Note: the PDK is modified. The flow below ran on IHP SG13G2 with a modified .lib file, in which the cells' delays, pin capacitances and power were randomly rescaled. The results are therefore not those of the original IHP SG13G2. The other PDK files (.lef, .gds, wire RC) are unchanged.

## src/rtl/if_prefetch_stage_if.sv

```systemverilog
// Instruction-memory bus between the fetch stage and the instruction memory.
// The memory may ack in the same cycle it first sees imem_req.
interface if_prefetch_stage_if #(
  parameter int ADDR_W = 32,
  parameter int INST_W = 32
);
  logic              imem_req;
  logic [ADDR_W-1:0] imem_addr;
  logic              imem_ack;
  logic [INST_W-1:0] imem_rdata;

  modport master (
    output imem_req,
    output imem_addr,
    input  imem_ack,
    input  imem_rdata
  );

  modport slave (
    input  imem_req,
    input  imem_addr,
    output imem_ack,
    output imem_rdata
  );
endinterface

```

## src/rtl/if_prefetch_stage.sv

```systemverilog
// Instruction-fetch stage: one-outstanding req/ack fetcher feeding a DEPTH-entry
// queue of {PC+4, instruction} pairs, flushed and redirected by Branch_taken.
module if_prefetch_stage #(
  parameter int              ADDR_W   = 32,
  parameter int              INST_W   = 32,
  parameter int              DEPTH    = 4,
  parameter logic [ADDR_W-1:0] RESET_PC = '0,
  localparam int             CNT_W    = $clog2(DEPTH) + 1,
  localparam int             PTR_W    = $clog2(DEPTH)
) (
  input  logic                clk,
  input  logic                rst_n,
  input  logic                i_freeze,
  input  logic                i_sram_freeze,
  input  logic                i_branch_taken,
  input  logic [ADDR_W-1:0]   i_branch_addr,
  if_prefetch_stage_if.master imem,
  output logic                o_valid,
  output logic [ADDR_W-1:0]   o_pc,
  output logic [INST_W-1:0]   o_instruction,
  output logic [CNT_W-1:0]    o_occupancy
);

  typedef enum logic [1:0] {IDLE, REQ, DROP} state_t;

  state_t            r_state, w_state_next;
  logic [ADDR_W-1:0] r_fetch_pc, w_fetch_pc_next;
  logic [ADDR_W-1:0] r_req_addr, w_req_addr_next;
  logic              r_imem_req;

  logic [ADDR_W-1:0] r_pc_mem   [DEPTH];
  logic [INST_W-1:0] r_inst_mem [DEPTH];
  logic [PTR_W-1:0]  r_rd_ptr, r_wr_ptr;
  logic [CNT_W-1:0]  r_count, w_count_next;

  logic              w_pop, w_push, w_space;
  logic [ADDR_W-1:0] w_req_addr_inc;

  assign w_pop          = (r_count != '0) && !i_freeze && !i_sram_freeze;
  assign w_push         = (r_state == REQ) && imem.imem_ack && !i_branch_taken;
  assign w_count_next   = r_count - CNT_W'(w_pop) + CNT_W'(w_push);
  assign w_space        = w_count_next < CNT_W'(DEPTH);
  assign w_req_addr_inc = r_req_addr + ADDR_W'(4);

  // A request is never retracted: a branch without an ack parks in DROP until the stale response arrives.
  always_comb begin
    w_state_next    = r_state;
    w_fetch_pc_next = r_fetch_pc;
    w_req_addr_next = r_req_addr;
    unique case (r_state)
      IDLE: begin
        if (i_branch_taken) begin
          w_fetch_pc_next = i_branch_addr;
          w_req_addr_next = i_branch_addr;
          w_state_next    = REQ;
        end else if (w_space) begin
          w_req_addr_next = r_fetch_pc;
          w_state_next    = REQ;
        end
      end
      REQ: begin
        if (i_branch_taken) begin
          w_fetch_pc_next = i_branch_addr;
          if (imem.imem_ack) begin
            w_req_addr_next = i_branch_addr;
          end else begin
            w_state_next    = DROP;
          end
        end else if (imem.imem_ack) begin
          w_fetch_pc_next = w_req_addr_inc;
          if (w_space) begin
            w_req_addr_next = w_req_addr_inc;
          end else begin
            w_state_next    = IDLE;
          end
        end
      end
      DROP: begin
        if (i_branch_taken) begin
          w_fetch_pc_next = i_branch_addr;
        end
        if (imem.imem_ack) begin
          w_req_addr_next = i_branch_taken ? i_branch_addr : r_fetch_pc;
          w_state_next    = REQ;
        end
      end
      default: w_state_next = IDLE;
    endcase
  end

  always_ff @(posedge clk or negedge rst_n) begin
    if (!rst_n) begin
      r_state    <= IDLE;
      r_fetch_pc <= RESET_PC;
      r_req_addr <= '0;
      r_imem_req <= 1'b0;
    end else begin
      r_state    <= w_state_next;
      r_fetch_pc <= w_fetch_pc_next;
      r_req_addr <= w_req_addr_next;
      r_imem_req <= (w_state_next != IDLE);
    end
  end

  always_ff @(posedge clk or negedge rst_n) begin
    if (!rst_n) begin
      r_rd_ptr <= '0;
      r_wr_ptr <= '0;
      r_count  <= '0;
    end else if (i_branch_taken) begin
      r_rd_ptr <= '0;
      r_wr_ptr <= '0;
      r_count  <= '0;
    end else begin
      if (w_push) r_wr_ptr <= r_wr_ptr + PTR_W'(1);
      if (w_pop)  r_rd_ptr <= r_rd_ptr + PTR_W'(1);
      r_count <= w_count_next;
    end
  end

  always_ff @(posedge clk) begin
    if (w_push) begin
      r_pc_mem[r_wr_ptr]   <= w_req_addr_inc;
      r_inst_mem[r_wr_ptr] <= imem.imem_rdata;
    end
  end

  assign imem.imem_req  = r_imem_req;
  assign imem.imem_addr = r_req_addr;
  assign o_valid        = (r_count != '0);
  assign o_pc           = o_valid ? r_pc_mem[r_rd_ptr] : '0;
  assign o_instruction  = o_valid ? r_inst_mem[r_rd_ptr] : '0;
  assign o_occupancy    = r_count;

endmodule

```

## src/flat_wrapper.sv

```systemverilog
// flat-port wrapper written by rule: the top's interface ports become plain ports
module if_prefetch_stage_flat 
#(
  parameter int              ADDR_W   = 32,
  parameter int              INST_W   = 32,
  parameter int              DEPTH    = 4,
  parameter logic [ADDR_W-1:0] RESET_PC = '0,
  localparam int             CNT_W    = $clog2(DEPTH) + 1,
  localparam int             PTR_W    = $clog2(DEPTH)
)
  (clk, rst_n, i_freeze, i_sram_freeze, i_branch_taken, i_branch_addr, o_valid, o_pc, o_instruction, o_occupancy, imem_imem_req, imem_imem_addr, imem_imem_ack, imem_imem_rdata);
  if_prefetch_stage_if #(.ADDR_W(ADDR_W), .INST_W(INST_W)) imem_i ();
  input  logic clk;
  input  logic rst_n;
  input  logic i_freeze;
  input  logic i_sram_freeze;
  input  logic i_branch_taken;
  input  logic [ADDR_W-1:0] i_branch_addr;
  output logic o_valid;
  output logic [ADDR_W-1:0] o_pc;
  output logic [INST_W-1:0] o_instruction;
  output logic [CNT_W-1:0] o_occupancy;
  output wire logic [$bits(imem_i.imem_req)-1:0] imem_imem_req;
  output wire logic [$bits(imem_i.imem_addr)-1:0] imem_imem_addr;
  input wire logic [$bits(imem_i.imem_ack)-1:0] imem_imem_ack;
  input wire logic [$bits(imem_i.imem_rdata)-1:0] imem_imem_rdata;
  assign imem_imem_req = imem_i.imem_req;
  assign imem_imem_addr = imem_i.imem_addr;
  assign imem_i.imem_ack = imem_imem_ack;
  assign imem_i.imem_rdata = imem_imem_rdata;
  if_prefetch_stage #(.ADDR_W(ADDR_W), .INST_W(INST_W), .DEPTH(DEPTH), .RESET_PC(RESET_PC)) u_core (.clk(clk), .rst_n(rst_n), .i_freeze(i_freeze), .i_sram_freeze(i_sram_freeze), .i_branch_taken(i_branch_taken), .i_branch_addr(i_branch_addr), .imem(imem_i), .o_valid(o_valid), .o_pc(o_pc), .o_instruction(o_instruction), .o_occupancy(o_occupancy));
endmodule
```

## config.mk

```make
export PLATFORM = ihp-sg13g2
export DESIGN_NAME = if_prefetch_stage_flat
export DESIGN_NICKNAME = d
export VERILOG_FILES = /design/src/rtl/if_prefetch_stage_if.sv /design/src/rtl/if_prefetch_stage.sv /design/src/flat_wrapper.sv
export SDC_FILE = /design/constraint.sdc
export NUM_CORES = 1
export LEC_CHECK = 0
export BUFFER_PORTS_ARGS = -buffer_cell sg13g2_buf_2
export CAP_MARGIN = 5
export CORE_UTILIZATION = 62
export CTS_BUF_LIST = sg13g2_buf_4 sg13g2_buf_8
export CTS_CLUSTER_DIAMETER = 100
export DETAILED_ROUTE_END_ITERATION = 7
export GPL_ROUTABILITY_DRIVEN = 0
export LIB_FILES = /design/modified/sg13g2_stdcell_typ_1p20V_25C.lib
export PLACE_DENSITY = 0.86
export SETUP_SLACK_MARGIN = 0.4
export SYNTH_ARGS = -nofsm -noshare
export SYNTH_HDL_FRONTEND = slang
export SYNTH_SLANG_ARGS = --single-unit
```

## constraint.sdc

```tcl
create_clock -name clk -period 3.2 [get_ports clk]
set_input_delay 0.48 -clock clk [delete_from_list [all_inputs] [get_ports clk]]
set_output_delay 0.48 -clock clk [all_outputs]
set_load 0.005 [all_outputs]
```

## ihp-sg13g2_excerpts/config.mk

```make
# Excerpt of ihp-sg13g2/config.mk
# The design's config.mk overrides what is set with ?=.
export DONT_USE_CELLS += \
sg13g2_lgcp_1 \
sg13g2_sighold \
sg13g2_slgcp_1 \
sg13g2_dfrbp_2
export IO_PLACER_V ?= Metal2
export IO_PLACER_H ?= Metal3
export CORE_MARGIN ?= 17.5
export PLACE_DENSITY ?= 0.65
export MIN_ROUTING_LAYER    ?= Metal2
export MAX_ROUTING_LAYER    ?= Metal5
```

## ihp-sg13g2_excerpts/tech.lef

```lef
# Excerpt of ihp-sg13g2/lef/sg13g2_tech.lef
LAYER Metal2
  TYPE ROUTING ;
  DIRECTION VERTICAL ;
  PITCH 0.48 ;
  WIDTH 0.20 ;
END Metal2
LAYER Metal3
  TYPE ROUTING ;
  DIRECTION HORIZONTAL ;
  PITCH 0.42 ;
  WIDTH 0.20 ;
END Metal3
LAYER Metal4
  TYPE ROUTING ;
  DIRECTION VERTICAL ;
  PITCH 0.48 ;
  WIDTH 0.20 ;
END Metal4
LAYER Metal5
  TYPE ROUTING ;
  DIRECTION HORIZONTAL ;
  PITCH 0.42 ;
  WIDTH 0.20 ;
END Metal5
# Excerpt of ihp-sg13g2/lef/sg13g2_stdcell.lef
SITE CoreSite
  CLASS CORE ;
  SIZE 0.48 BY 3.78 ;
END CoreSite
```

## ihp-sg13g2_excerpts/setRC.tcl

```tcl
# Excerpt of ihp-sg13g2/setRC.tcl
# Resistance in kohm and capacitance in pF, per um of wire. Final timing uses extracted values instead.
set_layer_rc -layer Metal2 -resistance 2.53519E-03 -capacitance 1.69121E-04
set_layer_rc -layer Metal3 -resistance 1.54329E-03 -capacitance 1.82832E-04
set_layer_rc -layer Metal4 -resistance 6.31424E-04 -capacitance 1.66454E-04
set_layer_rc -layer Metal5 -resistance 6.84051E-04 -capacitance 8.57431E-05
set_wire_rc -signal -resistance 2.07259E-03 -capacitance 1.73072E-04
set_wire_rc -clock -resistance 2.48603E-03 -capacitance 1.44812E-04
```

## ihp-sg13g2_excerpts/modified/cells.lib

```liberty
/* Modified .lib (not the original IHP SG13G2 values) */
/* Excerpt of the modified library that the flow read. It holds, for a selection of cell families,
   the type with the most total area after synthesis (run 1). Some cells of the worst setup path
   after layout (run 1) are included. Some of that path's arcs have their delay table, with only the
   index points near the path's slews and loads. Where several tables fit an arc's edges, the
   slowest sets its delay; tables that set no delay on this path are left out. The other tables are
   samples, cut to their first index points. Other cells, attributes and tables are omitted. */
/* /design/modified/sg13g2_stdcell_typ_1p20V_25C.lib (modified) */
library (sg13g2_stdcell_typ_1p20V_25C) {
  delay_model : table_lookup;
  capacitive_load_unit (1,pf);
  leakage_power_unit : "1pW";
  time_unit : "1ns";
  voltage_unit : "1V";
  input_threshold_pct_fall : 50;
  input_threshold_pct_rise : 50;
  nom_voltage : 1.2;
  output_threshold_pct_fall : 50;
  output_threshold_pct_rise : 50;
  slew_lower_threshold_pct_fall : 20;
  slew_lower_threshold_pct_rise : 20;
  slew_upper_threshold_pct_fall : 80;
  slew_upper_threshold_pct_rise : 80;
  power_lut_template (POWER_7x7ds1) {
    variable_1 : input_transition_time;
    variable_2 : total_output_net_capacitance;
  }
  lu_table_template (TIMING_DELAY_7x7ds1) {
    variable_1 : input_net_transition;
    variable_2 : total_output_net_capacitance;
  }
  power_lut_template (passive_POWER_7x1ds1) {
    variable_1 : input_transition_time;
  }
  cell (sg13g2_a21oi_1) {
    area : 9.072;
    cell_leakage_power : 74.41;
    pin (Y) {
      direction : "output";
      function : "!((A1*A2)+B1)";
      timing () {
        related_pin : "A1";
        timing_sense : negative_unate;
        timing_type : combinational;
        cell_rise (TIMING_DELAY_7x7ds1) {
          index_1 ("0.0186, 0.0966, 0.174");
          index_2 ("0.001, 0.0234, 0.039");
          values ( \
            "0.0239242, 0.0911385, 0.137055", \
            "0.0370504, 0.107693, 0.153826", \
            "0.0442357, 0.121611, 0.168331" \
          );
        }
      }
    }
    pin (A1) {
      direction : "input";
      capacitance : 0.0039181;
      rise_capacitance : 0.0038817;
      fall_capacitance : 0.0039545;
    }
    pin (A2) {
      direction : "input";
      capacitance : 0.00396434;
      rise_capacitance : 0.00402457;
      fall_capacitance : 0.00390411;
    }
    pin (B1) {
      direction : "input";
      capacitance : 0.00374178;
      rise_capacitance : 0.00383344;
      fall_capacitance : 0.00365013;
    }
  }
  cell (sg13g2_and2_1) {
    area : 9.072;
    cell_leakage_power : 88.0704;
    pin (X) {
      direction : "output";
      function : "(A*B)";
      timing () {
        related_pin : "B";
        timing_sense : positive_unate;
        timing_type : combinational;
        cell_fall (TIMING_DELAY_7x7ds1) {
          index_1 ("0.0186, 0.0966");
          index_2 ("0.001, 0.0234");
          values ( \
            "0.0509992, 0.0979109", \
            "0.0808137, 0.128664" \
          );
        }
      }
    }
    pin (A) {
      direction : "input";
      capacitance : 0.00226288;
      rise_capacitance : 0.00226449;
      fall_capacitance : 0.00226126;
    }
    pin (B) {
      direction : "input";
      capacitance : 0.00225715;
      rise_capacitance : 0.00230465;
      fall_capacitance : 0.00220964;
    }
  }
  cell (sg13g2_buf_1) {
    area : 7.2576;
    cell_leakage_power : 76.1187;
    pin (X) {
      direction : "output";
      function : "A";
      timing () {
        related_pin : "A";
        timing_sense : positive_unate;
        timing_type : combinational;
        cell_rise (TIMING_DELAY_7x7ds1) {
          index_1 ("0.0186, 0.0966, 0.174, 0.3294");
          index_2 ("0.0648, 0.108");
          values ( \
            "0.12695, 0.193033", \
            "0.14558, 0.211763", \
            "0.157453, 0.223549", \
            "0.174788, 0.240806" \
          );
        }
      }
    }
    pin (A) {
      direction : "input";
      capacitance : 0.00289714;
      rise_capacitance : 0.00293469;
      fall_capacitance : 0.00285958;
    }
  }
  cell (sg13g2_buf_2) {
    area : 9.072;
    pin (X) {
      direction : "output";
      function : "A";
      timing () {
        related_pin : "A";
        timing_sense : positive_unate;
        timing_type : combinational;
        cell_fall (TIMING_DELAY_7x7ds1) {
          index_1 ("0.0186, 0.0966");
          index_2 ("0.001, 0.0468, 0.078");
          values ( \
            "0.0335762, 0.0674124, 0.0867383", \
            "0.0535308, 0.088082, 0.107455" \
          );
        }
      }
    }
    pin (A) {
      direction : "input";
      capacitance : 0.00335265;
      rise_capacitance : 0.00340864;
      fall_capacitance : 0.00329667;
    }
  }
  cell (sg13g2_dfrbpq_1) {
    area : 48.9888;
    cell_leakage_power : 515.621;
    pin (Q) {
      direction : "output";
      function : "IQ";
      timing () {
        related_pin : "CLK";
        timing_sense : non_unate;
        timing_type : rising_edge;
        cell_rise (TIMING_DELAY_7x7ds1) {
          index_1 ("0.0186, 0.0966");
          index_2 ("0.039, 0.0648");
          values ( \
            "0.225141, 0.286231", \
            "0.257664, 0.318449" \
          );
        }
      }
    }
    pin (CLK) {
      direction : "input";
      capacitance : 0.00246502;
      rise_capacitance : 0.00264272;
      fall_capacitance : 0.00225769;
      internal_power () {
        rise_power (passive_POWER_7x1ds1) {
          index_1 ("0.0186, 0.0966");
          values ( \
            "0.0135876, 0.0131124" \
          );
        }
      }
    }
    pin (D) {
      direction : "input";
      capacitance : 0.00126346;
      rise_capacitance : 0.00125448;
      fall_capacitance : 0.00127245;
    }
    pin (RESET_B) {
      direction : "input";
      capacitance : 0.00452713;
      rise_capacitance : 0.00453597;
      fall_capacitance : 0.00451976;
    }
    ff (IQ,IQN) {
      clear : "RESET_B'";
      clocked_on : "CLK";
      next_state : "D";
    }
  }
  cell (sg13g2_inv_1) {
    area : 5.4432;
    cell_leakage_power : 62.3732;
    pin (Y) {
      direction : "output";
      function : "!(A)";
      timing () {
        related_pin : "A";
        timing_sense : negative_unate;
        timing_type : combinational;
        cell_rise (TIMING_DELAY_7x7ds1) {
          index_1 ("0.0186, 0.0966, 0.174");
          index_2 ("0.001, 0.0234, 0.039");
          values ( \
            "0.0115162, 0.0475423, 0.0717567", \
            "0.0223067, 0.0713322, 0.0965115", \
            "0.0276972, 0.0901768, 0.118293" \
          );
        }
      }
    }
    pin (A) {
      direction : "input";
      capacitance : 0.00324022;
      rise_capacitance : 0.0032987;
      fall_capacitance : 0.00318175;
    }
  }
  cell (sg13g2_mux2_1) {
    area : 18.144;
    cell_leakage_power : 194.608;
    pin (X) {
      direction : "output";
      function : "(!S*A0)+(S*A1)";
      internal_power () {
        related_pin : "S";
        rise_power (POWER_7x7ds1) {
          index_1 ("0.0186, 0.0966, 0.174");
          index_2 ("0.001, 0.0234");
          values ( \
            "0.0123444, 0.012862", \
            "0.0122202, 0.0127116", \
            "0.0121778, 0.0125728" \
          );
        }
      }
    }
    pin (A0) {
      direction : "input";
      capacitance : 0.00316983;
      rise_capacitance : 0.00321823;
      fall_capacitance : 0.00312141;
    }
    pin (A1) {
      direction : "input";
      capacitance : 0.00328846;
      rise_capacitance : 0.00333667;
      fall_capacitance : 0.00324024;
    }
    pin (S) {
      direction : "input";
      capacitance : 0.00575735;
      rise_capacitance : 0.00581011;
      fall_capacitance : 0.00570459;
    }
  }
  cell (sg13g2_mux4_1) {
    area : 38.1024;
    pin (X) {
      direction : "output";
      function : "(A0*(!S0*!S1))+(A1*(S0*!S1))+(A2*(!S0*S1))+(A3*(S0*S1))";
      timing () {
        related_pin : "S0";
        timing_sense : negative_unate;
        timing_type : combinational;
        when : "(A2 * !A3 * S1)";
        cell_fall (TIMING_DELAY_7x7ds1) {
          index_1 ("0.0966, 0.174, 0.3294");
          index_2 ("0.001, 0.0234");
          values ( \
            "0.166444, 0.223814", \
            "0.184376, 0.241684", \
            "0.210762, 0.267934" \
          );
        }
      }
    }
    pin (A0) {
      direction : "input";
      capacitance : 0.00317194;
      rise_capacitance : 0.0032215;
      fall_capacitance : 0.00312237;
    }
    pin (A1) {
      direction : "input";
      capacitance : 0.0031461;
      rise_capacitance : 0.00319263;
      fall_capacitance : 0.00309959;
    }
    pin (A2) {
      direction : "input";
      capacitance : 0.0031704;
      rise_capacitance : 0.00321799;
      fall_capacitance : 0.0031228;
    }
    pin (A3) {
      direction : "input";
      capacitance : 0.0032408;
      rise_capacitance : 0.00328706;
      fall_capacitance : 0.00319453;
    }
    pin (S0) {
      direction : "input";
      capacitance : 0.00940361;
      rise_capacitance : 0.011207;
      fall_capacitance : 0.00760027;
    }
    pin (S1) {
      direction : "input";
      capacitance : 0.00572058;
      rise_capacitance : 0.00578356;
      fall_capacitance : 0.00565759;
    }
  }
  cell (sg13g2_nand2_1) {
    area : 7.2576;
    cell_leakage_power : 50.3723;
    pin (Y) {
      direction : "output";
      function : "!(A*B)";
      timing () {
        related_pin : "A";
        timing_sense : negative_unate;
        timing_type : combinational;
        cell_rise (TIMING_DELAY_7x7ds1) {
          index_1 ("0.0186, 0.0966");
          index_2 ("0.001, 0.0234");
          values ( \
            "0.0168113, 0.0642766", \
            "0.0323421, 0.0958396" \
          );
        }
      }
    }
    pin (A) {
      direction : "input";
      capacitance : 0.00251076;
      rise_capacitance : 0.00254705;
      fall_capacitance : 0.00247447;
    }
    pin (B) {
      direction : "input";
      capacitance : 0.00259096;
      rise_capacitance : 0.00269355;
      fall_capacitance : 0.00248837;
    }
  }
  cell (sg13g2_nor2_1) {
    area : 7.2576;
    cell_leakage_power : 73.8019;
    pin (Y) {
      direction : "output";
      function : "!(A+B)";
      timing () {
        related_pin : "A";
        timing_sense : negative_unate;
        timing_type : combinational;
        cell_rise (TIMING_DELAY_7x7ds1) {
          index_1 ("0.0186, 0.0966, 0.174");
          index_2 ("0.001, 0.0234");
          values ( \
            "0.0339778, 0.140063", \
            "0.0531446, 0.165272", \
            "0.0635591, 0.187269" \
          );
        }
      }
    }
    pin (A) {
      direction : "input";
      capacitance : 0.00337515;
      rise_capacitance : 0.00334352;
      fall_capacitance : 0.00340679;
    }
    pin (B) {
      direction : "input";
      capacitance : 0.00324016;
      rise_capacitance : 0.00332197;
      fall_capacitance : 0.00315833;
    }
  }
  cell (sg13g2_o21ai_1) {
    area : 9.072;
    cell_leakage_power : 135.505;
    pin (Y) {
      direction : "output";
      function : "!((A1+A2)*B1)";
      timing () {
        related_pin : "A1";
        timing_sense : negative_unate;
        timing_type : combinational;
        cell_rise (TIMING_DELAY_7x7ds1) {
          index_1 ("0.0186, 0.0966");
          index_2 ("0.001, 0.0234");
          values ( \
            "0.0494627, 0.165484", \
            "0.0705577, 0.189464" \
          );
        }
      }
      internal_power () {
        related_pin : "B1";
        rise_power (POWER_7x7ds1) {
          index_1 ("0.0186, 0.0966, 0.174");
          index_2 ("0.001, 0.0234, 0.039");
          values ( \
            "0.00176066, 0.00229458, 0.00228666", \
            "0.00160122, 0.0020492, 0.00208971", \
            "0.00175537, 0.00189881, 0.00204057" \
          );
        }
      }
    }
    pin (A1) {
      direction : "input";
      capacitance : 0.0032704;
      rise_capacitance : 0.00336025;
      fall_capacitance : 0.00318055;
    }
    pin (A2) {
      direction : "input";
      capacitance : 0.00324038;
      rise_capacitance : 0.00342171;
      fall_capacitance : 0.00305905;
    }
    pin (B1) {
      direction : "input";
      capacitance : 0.00311334;
      rise_capacitance : 0.00320063;
      fall_capacitance : 0.00302605;
    }
  }
  cell (sg13g2_or4_1) {
    area : 14.5152;
    cell_leakage_power : 88.1174;
    pin (X) {
      direction : "output";
      function : "(A+B+C+D)";
      timing () {
        related_pin : "A";
        timing_sense : positive_unate;
        timing_type : combinational;
        cell_rise (TIMING_DELAY_7x7ds1) {
          index_1 ("0.0186, 0.0966, 0.174");
          index_2 ("0.001, 0.0234");
          values ( \
            "0.049987, 0.101521", \
            "0.0818662, 0.133287", \
            "0.103895, 0.15623" \
          );
        }
      }
    }
    pin (A) {
      direction : "input";
      capacitance : 0.00251021;
      rise_capacitance : 0.00252299;
      fall_capacitance : 0.00249744;
    }
    pin (B) {
      direction : "input";
      capacitance : 0.00242224;
      rise_capacitance : 0.00245628;
      fall_capacitance : 0.0023882;
    }
    pin (C) {
      direction : "input";
      capacitance : 0.00239046;
      rise_capacitance : 0.00243991;
      fall_capacitance : 0.00234102;
    }
    pin (D) {
      direction : "input";
      capacitance : 0.00231082;
      rise_capacitance : 0.00241197;
      fall_capacitance : 0.00220967;
    }
  }
  cell (sg13g2_tiehi) {
    area : 7.2576;
    cell_leakage_power : 68.518;
    pin (L_HI) {
      direction : "output";
      function : "1";
    }
  }
  cell (sg13g2_xnor2_1) {
    area : 14.5152;
    cell_leakage_power : 231.773;
    pin (Y) {
      direction : "output";
      function : "!(A^B)";
      timing () {
        related_pin : "A";
        timing_sense : non_unate;
        timing_type : combinational;
        cell_rise (TIMING_DELAY_7x7ds1) {
          index_1 ("0.0186, 0.0966, 0.174");
          index_2 ("0.001, 0.0234");
          values ( \
            "0.0320937, 0.109985", \
            "0.0483433, 0.128964", \
            "0.0584378, 0.145357" \
          );
        }
      }
    }
    pin (A) {
      direction : "input";
      capacitance : 0.00758942;
      rise_capacitance : 0.00763422;
      fall_capacitance : 0.00754461;
    }
    pin (B) {
      direction : "input";
      capacitance : 0.00686922;
      rise_capacitance : 0.00689797;
      fall_capacitance : 0.00684046;
    }
  }
}
```

Results with the modified .lib:
* The excerpt's cells in the synthesized netlist (run 1)
Instances and area:
- dfrbpq_1 | number 330, area 16166.3 um^2
- mux2_1 | number 167, area 3030.0 um^2
- mux4_1 | number 64, area 2438.6 um^2
- o21ai_1 | number 117, area 1061.4 um^2
- a21oi_1 | number 93, area 843.7 um^2
- nand2_1 | number 114, area 827.4 um^2
- and2_1 | number 74, area 671.3 um^2
- nor2_1 | number 83, area 602.4 um^2
- buf_1 | number 79, area 573.4 um^2
- xnor2_1 | number 22, area 319.3 um^2
- buf_2 | number 28, area 254.0 um^2
- inv_1 | number 24, area 130.6 um^2
- or4_1 | number 3, area 43.5 um^2
- tiehi | number 1, area 7.3 um^2
- types not in the excerpt (21) | number 167, area 2036.7 um^2
- all cells | number 1366, area 29005.9 um^2

* Cell delays on the worst setup path of the routed design (run 1)
With extracted wires. A load is pins plus wire; the timer also models wire resistance, so a delay can differ from the table's value at that load.
Start of the path: kind reg-to-output, clock arrival at the launching flip-flop 0.1581 ns
Arc by arc:
- dfrbpq_1 | arc CLK->Q, transitions rise->rise, wire delay to the input 0.0000 ns, input slew 0.0161 ns, fanout 6, load capacitance 0.0446 pF, arc delay 0.2368 ns, output arrival 0.3950 ns
- buf_1 | arc A->X, transitions rise->rise, wire delay to the input 0.0012 ns, input slew 0.1577 ns, fanout 8, load capacitance 0.0891 pF, arc delay 0.1910 ns, output arrival 0.5871 ns
- buf_1 | arc A->X, transitions rise->rise, wire delay to the input 0.0014 ns, input slew 0.2010 ns, fanout 6, load capacitance 0.0767 pF, arc delay 0.1774 ns, output arrival 0.7660 ns
- buf_1 | arc A->X, transitions rise->rise, wire delay to the input 0.0018 ns, input slew 0.1738 ns, fanout 7, load capacitance 0.0884 pF, arc delay 0.1928 ns, output arrival 0.9606 ns
- mux4_1 | arc S0->X, transitions rise->fall, wire delay to the input 0.0004 ns, input slew 0.1995 ns, fanout 1, load capacitance 0.0060 pF, arc delay 0.2016 ns, output arrival 1.1626 ns
- and2_1 | arc B->X, transitions fall->fall, wire delay to the input 0.0001 ns, input slew 0.0344 ns, fanout 1, load capacitance 0.0055 pF, arc delay 0.0664 ns, output arrival 1.2291 ns
- buf_2 | arc A->X, transitions fall->fall, wire delay to the input 0.0000 ns, input slew 0.0230 ns, fanout 1, load capacitance 0.0069 pF, arc delay 0.0390 ns, output arrival 1.2682 ns
At the end point: arrival 1.2682 ns, required time 2.7200 ns, slack 1.4518 ns

Results with the modified .lib:
==> results of run 1 <==
-- layer usage --
metal | up-vias | routed length [um] | GRT usage (%)
Metal3 | 324 | 23800 | 17.7
Metal1 | 5945 | - | -
Metal2 | 5325 | 28400 | 27.6
Metal5 | - | 10 | 0
Metal4 | 4 | 1850 | 0.117
-- area by class of cell --
class | count | area (um^2) | share of cell area (%)
Tie cell | 256 | 1860 | 5.52
Clock inverter | 1 | 10.9 | 0.0323
Inverter | 24 | 131 | 0.388
Clock buffer | 57 | 1340 | 3.99
Sequential cell | 330 | 16200 | 48.0
Timing Repair Buffer | 314 | 2590 | 7.69
Multi-Input combinational cell | 888 | 11600 | 34.4
-- final timing paths --
check | startpoint | slack (ns) | cells past startpoint | endpoint
max in group asynchronous | rst_n | 2.18 | 6 | u_core.imem.imem_addr[0]
min | u_core.r_fetch_pc[27] | 0.21 | 2 | u_core.r_fetch_pc[27]
max | u_core.r_rd_ptr[0] | 1.45 | 6 | o_instruction[9]
max reg2reg | u_core.r_state[0] | 1.69 | 7 | u_core.r_inst_mem[0][16]
min reg2reg | u_core.r_fetch_pc[27] | 0.21 | 2 | u_core.r_fetch_pc[27]
min in group asynchronous | rst_n | 0.48 | 1 | u_core.imem.imem_addr[13]
-- report_power, final --
| part | switching (mW) | internal [mW] | total, mW |
|---|---|---|---|
| clock | 1.03 | 1.55 | 2.58 |
| combinational | 1.13 | 1.60 | 2.73 |
| sequential | 0.620 | 9.11 | 9.72 |
| total | 2.78 | 12.3 | 15.0 |
-- synth_stat cells (all sizes together) --
master / n
a21o: 7
a21oi: 93
a221oi: 14
a22oi: 23
and2: 74
and3: 9
and4: 5
buf: 123
dfrbpq: 330
inv: 24
mux2: 167
mux4: 64
nand2: 115
nand2b: 6
nand3: 12
nand3b: 8
nand4: 18
nor2: 84
nor2b: 11
nor3: 10
nor4: 10
o21ai: 117
or2: 4
or3: 3
or4: 3
tiehi: 1
xnor2: 22
xor2: 9
-- registers in the layout, indices dropped and copies added (netlist names) --
name	count
u_core.imem.imem_addr	32
u_core.imem.imem_req	1
u_core.o_occupancy	3
u_core.r_fetch_pc	32
u_core.r_inst_mem	128
u_core.r_pc_mem	128
u_core.r_rd_ptr	2
u_core.r_state	2
u_core.r_wr_ptr	2
-- per-stage QoR --
step / total power, mW / area [um^2] / util, % / instances / setup WS (ns)
after floorplan: 11.6 / 30900 / - / 1621 / 1.90
after global placement: 12.3 / 32300 / 70.7 / 1812 / 1.38
after detailed placement: 12.5 / 32300 / 70.7 / 1812 / 1.36
after CTS: 15.0 / 33700 / 73.7 / 1870 / 1.43
after global routing: 15.5 / 33700 / 73.7 / 1870 / 1.38
final: 15.0 / 33700 / 73.7 / 1870 / 1.45
-- critical path: stages (launching register included) --
cell,delay [ns]
dfrbpq_1,0.24
buf_1,0.19
buf_1,0.18
buf_1,0.19
mux4_1,0.20
and2_1,0.07
buf_2,0.04
-- layout by cell type, fill, tap and decap left out, types with 2 or more instances in the layout --
cell / n
a21o_1: 7
a21oi_1: 93
a221oi_1: 14
a22oi_1: 23
and2_1: 74
and3_1: 9
and4_1: 5
buf_1: 142
buf_2: 172
buf_8: 57
dfrbpq_1: 330
inv_1: 24
mux2_1: 167
mux4_1: 64
nand2_1: 114
nand2b_1: 6
nand3_1: 12
nand3b_1: 8
nand4_1: 18
nor2_1: 83
nor2b_1: 11
nor3_1: 10
nor4_1: 8
nor4_2: 2
o21ai_1: 117
or2_1: 4
or3_1: 3
or4_1: 3
tiehi: 256
xnor2_1: 22
xor2_1: 9
-- cells by family after synthesis --
logic type / after synthesis / synth area share, %
and+or+nand+nor: 372 / 11.1
DFF: 330 / 55.7
AOI/OAI and AO/OA: 254 / 8.44
muxes: 231 / 18.9
buffers and inverters: 147 / 4.33
xor gates and xnor gates: 31 / 1.55
other: 1 / 0.0250
==> metrics.txt, run 1 <==
WL final=between 50 and 60 mm; area grow syn2layout=16.1%; initial antenna violation count=0; clock latency on the worst-skew pair=roughly 0.16 ns; PwrDens=446 mW/mm^2; Final #Nets=1,935; I/O pins=around 170; Worst EP arrival=1.27 ns; worst-path maximum fanout=8; routed vias=~12,000; num rows=between 50 and 60; Max-cap violations=0; Ys Warns=1; Worst Tran Pin Value=about 0.64 ns; Crit Path Class=reg2out; top cell type's share of synthesized area=a little under three fifths; fmax=approximately 0.57 GHz; fillcell total=about 1,900; area of the mapped netlist=a little under 0.03 mm^2; vias in the first global route=~12,000; #FFs+latches synth=330; Initial DRT Pass Iterations=4; register area share after synthesis=roughly 56%; Worst Skew=around 0.0092 ns; # setup viols final=0; count of pins over their slew limit=0; Die Span X=between 200 and 300 um; Critical Path End Type=primary output; DR vias/cell=just over 6; Port Buf Inserts=170; initial DRC count=685; outcome=completed; first-pass GRT wire length=83.5 mm; Hold Buf Count CTS=0; die height=251 um; wire length per cell=between 20 and 30 um; Fin. Hold Viols=0; CTS Buf Count=roughly 50; Worst setup SP type=register; H-tree lvl count=3; post-synth top area cell=dfrbpq_1; HPWL after detailed placement=roughly 43 mm; Netlist cell types=35; minimum clock period=about 1.7 ns; DRC=0; Worst Hold Class=reg2reg; clock sink count=330; total track usage=11.1%; maximum VDD drop=~0.0053 V; Min Hold Slack=approximately 0.21 ns; Bufs on Longest Clock Path=3; unrepaired setup endpoints after global routing=false; grt ovf=0; post-CTS resize count=0; n_diodes=0; Initial Utilization=approximately 63%; max-fanout violation count=0; Worst Path Required=2.72 ns; Core Region=between 0.04 and 0.05 mm^2; clock tree from TritonCTS=done; Slew Limit Headroom=74.4%; post-route ant nets=0; die area=~0.063 mm^2; Reg clk slew, reported paths=0.02 ns; Post-CTS Setup Bufs=0; Final Cycle Share=about 55%; Pleak=about 1000 nW; share of cells above drive strength 1=12.5%; synthesized area per cell=roughly 21 um^2; Syn Inst Count=1,366; root buffer cell=buf_8; largest net degree at the start of global routing=9; # Taps=0; top cells by area, synth=dfrbpq_1, mux2_1, mux4_1; setup_tns=0 ns
Note: power is estimated with default switching activity, not from simulation.
==> run 2, diff against run 1 <==
Settings changed: ABC_AREA set to 1, CORE_UTILIZATION 62 to 54, PLACE_DENSITY 0.86 to 0.8.
Clock period 3.2 ns to 1.58 ns, I/O delays scaled along.
Results with the modified .lib:
==> run 2 against run 1 <==
Compared with the run above:
- clock power up 100%
- sequential share of layout area down 1.8 points
- clock skew down 0.0045 ns
- power up 140%
- critical path depth up 13
- clock-buffer cell count unchanged
- global-route usage down 0.63 points
- critical path type is now reg2reg
- critical endpoint is now u_core.imem.imem_addr[26]
- highest routed layer is now Metal4
==> metrics.txt, run 2 <==
clock sink count=330 (unchanged); area grow syn2layout=21.7%; Final Cycle Share=89.6%; max-fanout violation count=0 (unchanged); CTS Buf Count=51 (unchanged); Core Region=0.0523 mm^2 (+14%); top cell type's share of synthesized area=56.2% (+0.47 points); wire length per cell=23.8 um (-18%); unrepaired setup endpoints after global routing=true; Worst setup SP type=register; DRC=0 (unchanged); post-route ant nets=0 (unchanged); clock tree from TritonCTS=done; Syn Inst Count=1,835 (+34%); Bufs on Longest Clock Path=3 (unchanged); I/O pins=171 (unchanged); Slew Limit Headroom=88.9% (+15 points); WL final=58.2 mm (+7.7%); vias in the first global route=13,903 (+15%); Worst Path Required=1.63 ns (-1.09 ns); die area=0.0706 mm^2 (+12%); minimum clock period=around 1.4 ns; n_diodes=0 (unchanged); num rows=60 (+7.1%); Initial Utilization=55.0% (-8.4 points); routed vias=13,791 (+19%); Fin. Hold Viols=0 (unchanged); Worst Hold Class=in2reg; synthesized area per cell=15.7 um^2 (-26%); cell chain of the critical path=nand2_2, nor2b_2, buf_2, nand4_1, buf_2, nor2b_2, nand4_1, buf_2, nor2b_2, nand4_1, buf_2, nor2b_2, nand3_1, buf_1, nor2_2, nand3_1, xnor2_1, a21oi_2, o21ai_1; largest net degree at the start of global routing=9 (unchanged); Finished Cell Area=0.0350 mm^2 (+3.9%); # setup viols final=0 (unchanged); Die Span X=266 um (+5.8%); fillcell total=2,537 (+37%); Initial DRT Pass Iterations=5 (+1); Critical Path End Type=register; top cells by area, synth=dfrbpq_1, a21oi_1, nor2_1; Buf+Inv Stages, Crit Path=5 (+1); setup_tns=0 ns (unchanged); # Taps=0 (unchanged); largest registers=u_core.r_inst_mem (128), u_core.r_pc_mem (128); Pleak=1370 nW (+33%); initial antenna violation count=0 (unchanged); outcome=completed; first-pass GRT wire length=90.0 mm (+7.8%); Final #Nets=2,515 (+30%); share of cells above drive strength 1=15.4% (+2.9 points); count of pins over their slew limit=0 (unchanged); Top delay family on crit path=simple AND/OR/NAND/NOR gates; Crit Path Class=reg2reg; slowest CP cell=dfrbpq_2; root buffer cell=buf_8; clock latency on the worst-skew pair=0.16 ns (about the same); most common cell after layout, fill and taps aside=a21oi_1; total track usage=10.5% (-0.63 points); area of the mapped netlist=0.0288 mm^2 (-0.84%); ys flop type=dfrbpq_1; PwrDens=1010 mW/mm^2 (+130%); Worst Tran Pin Value=0.278 ns (-0.365 ns); HPWL after detailed placement=44.1 mm (+3.4%); die height=266 um (+5.8%); DR vias/cell=5.63 (-9.2%); max incr delay on CP=0.15 ns (-0.09 ns); post-synth top area cell=dfrbpq_1; Port Buf Inserts=170 (unchanged); Worst EP arrival=1.47 ns (+0.20 ns); Commonest cells post-synth=a21oi_1, dfrbpq_1, nor2_1, inv_1, o21ai_1; register area share after synthesis=56.2% (+0.47 points); worst-path maximum fanout=4 (-4); grt ovf=0 (unchanged); H-tree lvl count=3 (unchanged); most frequent cells in the layout=a21oi_1, dfrbpq_1, nor2_1; #FFs+latches synth=330 (unchanged); Max-cap violations=0 (unchanged); Reg clk slew, reported paths=0.02 ns (about the same); count leader, synth=a21oi_1; Worst Skew=0.00467 ns (-0.00455 ns); Netlist cell types=31 (-11%); Hold Buf Count CTS=0 (unchanged); Area after DPL=0.0326 mm^2 (+0.96%); fmax=0.706 GHz; maximum VDD drop=0.0227 V (+330%); Ys Warns=1 (unchanged); initial DRC count=809 (+18%)
run 2: changes by cell type after synthesis, sizes merged, moves of 28 or more:
| cell | previous run | this run |
|---|---|---|
| a21oi | 93 | 393 |
| and2 | 74 | 2 |
| inv | 24 | 165 |
| mux2 | 167 | 9 |
| mux4 | 64 | 0 |
| nand2b | 6 | 130 |
| nand3 | 12 | 68 |
| nor2 | 84 | 278 |
| o21ai | 117 | 145 |
run 2: final cells by class:
| class | count | area, um^2 | area share, % |
|---|---|---|---|
| timing repair buffer | 443 | 3840 | 11.0 |
| sequential | 330 | 16200 | 46.2 |
| clock buffer | 57 | 1340 | 3.84 |
| tie | 256 | 1860 | 5.31 |
| clock inverter | 1 | 10.9 | 0.0311 |
| multi-input combinational | 1198 | 10800 | 31.0 |
| inverter | 165 | 929 | 2.65 |
run 2: power breakdown:
part / switching, mW / total (mW) / internal, mW
clock network: 2.11 / 5.24 / 3.13
logic: 4.66 / 9.11 / 4.44
registers: 1.31 / 21.0 / 19.7
total: 8.07 / 35.4 / 27.3
run 2: worst paths after layout:
path	slack, ns	start	endpoint	cells after the start
hold reg to reg	0.21	u_core.r_pc_mem[2][18]	u_core.r_pc_mem[2][18]	2
setup reg to reg	0.16	u_core.imem.imem_addr[2]	u_core.imem.imem_addr[26]	19
setup / recovery	0.16	u_core.imem.imem_addr[2]	u_core.imem.imem_addr[26]	19
hold / removal	0.20	imem_imem_ack	u_core.r_state[1]	2
min in group asynchronous	0.25	rst_n	u_core.imem.imem_addr[24]	1
max in group asynchronous	1.00	rst_n	u_core.r_fetch_pc[6]	4
run 2: worst reg2reg max path: cells and delay by family (launching register included):
| family | cells | stage delay [ns] |
|---|---|---|
| AOI/OAI and AO/OA | 2 | 0.11 |
| xor gates and xnor gates | 1 | 0.10 |
| buffers and inverters | 5 | 0.28 |
| DFF | 1 | 0.15 |
| and+or+nand+nor | 11 | 0.70 |
run 2: logic make-up after synthesis:
kind of cell / Yosys count / synth area share, %
mux: 9 / 0.568
other cells: 1 / 0.0252
flops: 330 / 56.2
xor+xnor: 20 / 1.01
compound gates: 569 / 18.4
buf+inv: 306 / 6.97
simple gates: 600 / 16.8
run 2: through the flow:
stage | worst slack, ns | hold slack, ns | instances | total power [mW] | util, %
6_report | 0.164 | 0.201 | 2450 | 35.4 | 67.0
5_1_grt | 0.0422 | 0.179 | 2450 | 36.9 | 67.0
4_1_cts | 0.224 | 0.173 | 2418 | 34.7 | 65.5
3_5_place_dp | -0.0958 | 0.210 | 2333 | 29.3 | 62.4
3_3_place_gp | -0.00703 | 0.207 | 2333 | 28.9 | 62.4
2_1_floorplan | 0.167 | 0.201 | 2090 | 26.0 | -
run 2: layer usage:
layer	vias up	GRT usage, %	wire length (um)
Metal3	320	16.6	25500
Metal2	6197	26.1	31000
Metal4	0	0.0853	1720
Metal1	7274	-	-
Metal5	-	0	0
run 2: timing repair:
action | CTS | global route
resized for setup | 15 | 131
gates cloned | 0 | 0
pin swaps | 11 | 22
endpoints found under the setup margin | 248 | 249
setup buffers | 27 | 32
==> run 3, diff against run 2 <==
Clock period 1.58 ns to 1.26 ns, I/O delays scaled along.
Results with the modified .lib:
==> run 3 against run 2 <==
Compared with the run above:
- the run now ends with setup timing unresolved
- clock-buffer cell count is 2 higher
- via count up 9.4%
- hold slack worse by 0.043 ns
- first-iteration DRC count rose by 38%
- final cell count increased by 6.0%
- largest power group unchanged
==> metrics.txt, run 3 (synthesis gave the netlist of run 2 again) <==
DR vias/cell=5.81 (+3.3%); Port Buf Inserts=170 (unchanged); Util after Layout=73.9% (+7.0 points); # Taps=0 (unchanged); max-fanout violation count=0 (unchanged); most used cell, CP=buf_1; die height=266 um (unchanged); clock tree from TritonCTS=done; initial DRC count=1,114 (+38%); setup_tns=-8.61 ns (-8.61 ns); slowest CP cell=dfrbpq_2; area grow syn2layout=34.3%; Area after DPL=0.0332 mm^2 (+1.9%); Fin. Hold Viols=0 (unchanged); Final Cycle Share=119% (+29 points); Design Power=48.7 mW (+38%); unrepaired setup endpoints after global routing=true; Setup WS pre-CTS=-0.0934 ns (+0.00239 ns); Worst setup SP type=register; Worst Hold Class=in2reg; fin cells=2,596 (+6.0%); clock sink count=330 (unchanged); routed vias=15,094 (+9.4%); post-route ant nets=0 (unchanged); wire length per cell=25.6 um (+7.8%); I/O pins=171 (unchanged); Reg clk slew, reported paths=0.02 ns (about the same); Initial Utilization=55.0% (unchanged); grt ovf=0 (unchanged); first-pass GRT wire length=97.5 mm (+8.4%); initial antenna violation count=0 (unchanged); num rows=60 (unchanged); H-tree lvl count=3 (unchanged); minimum clock period=1.50 ns (+0.0804 ns); Critical Path End Type=register; total track usage=11.4% (+0.92 points); die area=0.0706 mm^2 (unchanged); CTS Buf Count=51 (unchanged); Final #Nets=2,660 (+5.8%); largest net degree at the start of global routing=9 (unchanged); root buffer cell=buf_8; # setup viols final=81 (+81); Slew Limit Headroom=93.3% (+4.3 points); DRC=0 (unchanged); Worst Path Required=1.32 ns (-0.31 ns); clock latency on the worst-skew pair=0.16 ns (about the same); Worst Skew=0.00646 ns (+0.00179 ns); Worst EP arrival=1.55 ns (+0.08 ns); most common cell after layout, fill and taps aside=a21oi_1; count of pins over their slew limit=0 (unchanged); Worst Tran Pin Value=0.169 ns (-0.109 ns); Initial DRT Pass Iterations=4 (-1); Pleak=1190 nW (-14%); outcome=finished, violations left; Bufs on Longest Clock Path=3 (unchanged); Max-cap violations=0 (unchanged); fmax=0.668 GHz (-5.4%); placed cells=2,383 (+2.1%); PwrDens=1260 mW/mm^2 (+25%); Finished Cell Area=0.0386 mm^2 (+10%); vias in the first global route=14,710 (+5.8%); largest registers=u_core.r_inst_mem (128), u_core.r_pc_mem (128); Core Region=0.0523 mm^2 (unchanged); share of cells above drive strength 1=22.4% (+7.0 points); Min Hold Slack=0.158 ns (-0.0433 ns); n_diodes=0 (unchanged); most frequent cells in the layout=a21oi_1, dfrbpq_1, tiehi; HPWL after detailed placement=44.8 mm (+1.5%); worst setup margin=-0.236 ns (-0.400 ns); Crit Path Class=reg2reg; failing checks=setup timing; worst-path maximum fanout=2 (-2); max incr delay on CP=0.17 ns (+0.02 ns); Die Span X=266 um (unchanged); maximum VDD drop=0.0241 V (+6.3%); Hold Buf Count CTS=0 (unchanged); WL final=66.5 mm (+14%)
run 3: power by group:
group | internal [mW] | switching [mW]
clock | 4.02 | 2.69
sequential | 24.8 | 1.75
combinational | 8.37 | 7.10
run 3: path summary, 6_finish.rpt:
path / from / end / slack [ns] / cells after the start
worst max-delay path: u_core.imem.imem_addr[3] / u_core.imem.imem_addr[4] / -0.24 / 29
worst min-delay path: imem_imem_rdata[30] / u_core.r_inst_mem[3][30] / 0.16 / 3
worst max register to register: u_core.imem.imem_addr[3] / u_core.imem.imem_addr[4] / -0.24 / 29
worst min register to register: u_core.r_pc_mem[1][21] / u_core.r_pc_mem[1][21] / 0.21 / 2
max in group asynchronous: rst_n / u_core.r_fetch_pc[8] / 0.72 / 4
min in group asynchronous: rst_n / u_core.r_state[0] / 0.20 / 1
run 3: final cells by class:
| type | count | area [um^2] |
|---|---|---|
| fill | 2205 | 13600 |
| timing repair buffer | 588 | 7100 |
| inverter | 165 | 954 |
| multi-input combinational | 1198 | 11200 |
| tie | 256 | 1860 |
| sequential | 330 | 16200 |
| clock buffer | 59 | 1380 |
run 3: worst max-delay path: cells and delay by family (launching register included):
family          cells  cell delay (ns)
buf+inv            25             0.93
xor+xnor            1             0.05
compound gates      1             0.10
simple gates        1             0.05
mux                 1             0.09
flops               1             0.17
run 3: per-layer routing:
layer   up-vias  share of wire, %  wire length, um  GRT usage [%]
Metal5        -              0.13               85              0
Metal1     7590                 -                -              -
Metal3      594                41            27500           17.6
Metal4       10               5.1             3380          0.347
Metal2     6900                53            35600           28.7
run 3: timing repair:
| item | 4_1_cts | 5_1_grt |
|---|---|---|
| pin swaps | 59 | 33 |
| gates resized for setup | 336 | 129 |
| setup buffers | 119 | 35 |
| hold endpoints to repair | 0 | 0 |
| setup endpoints to repair | 384 | 388 |
| cloned | 0 | 0 |
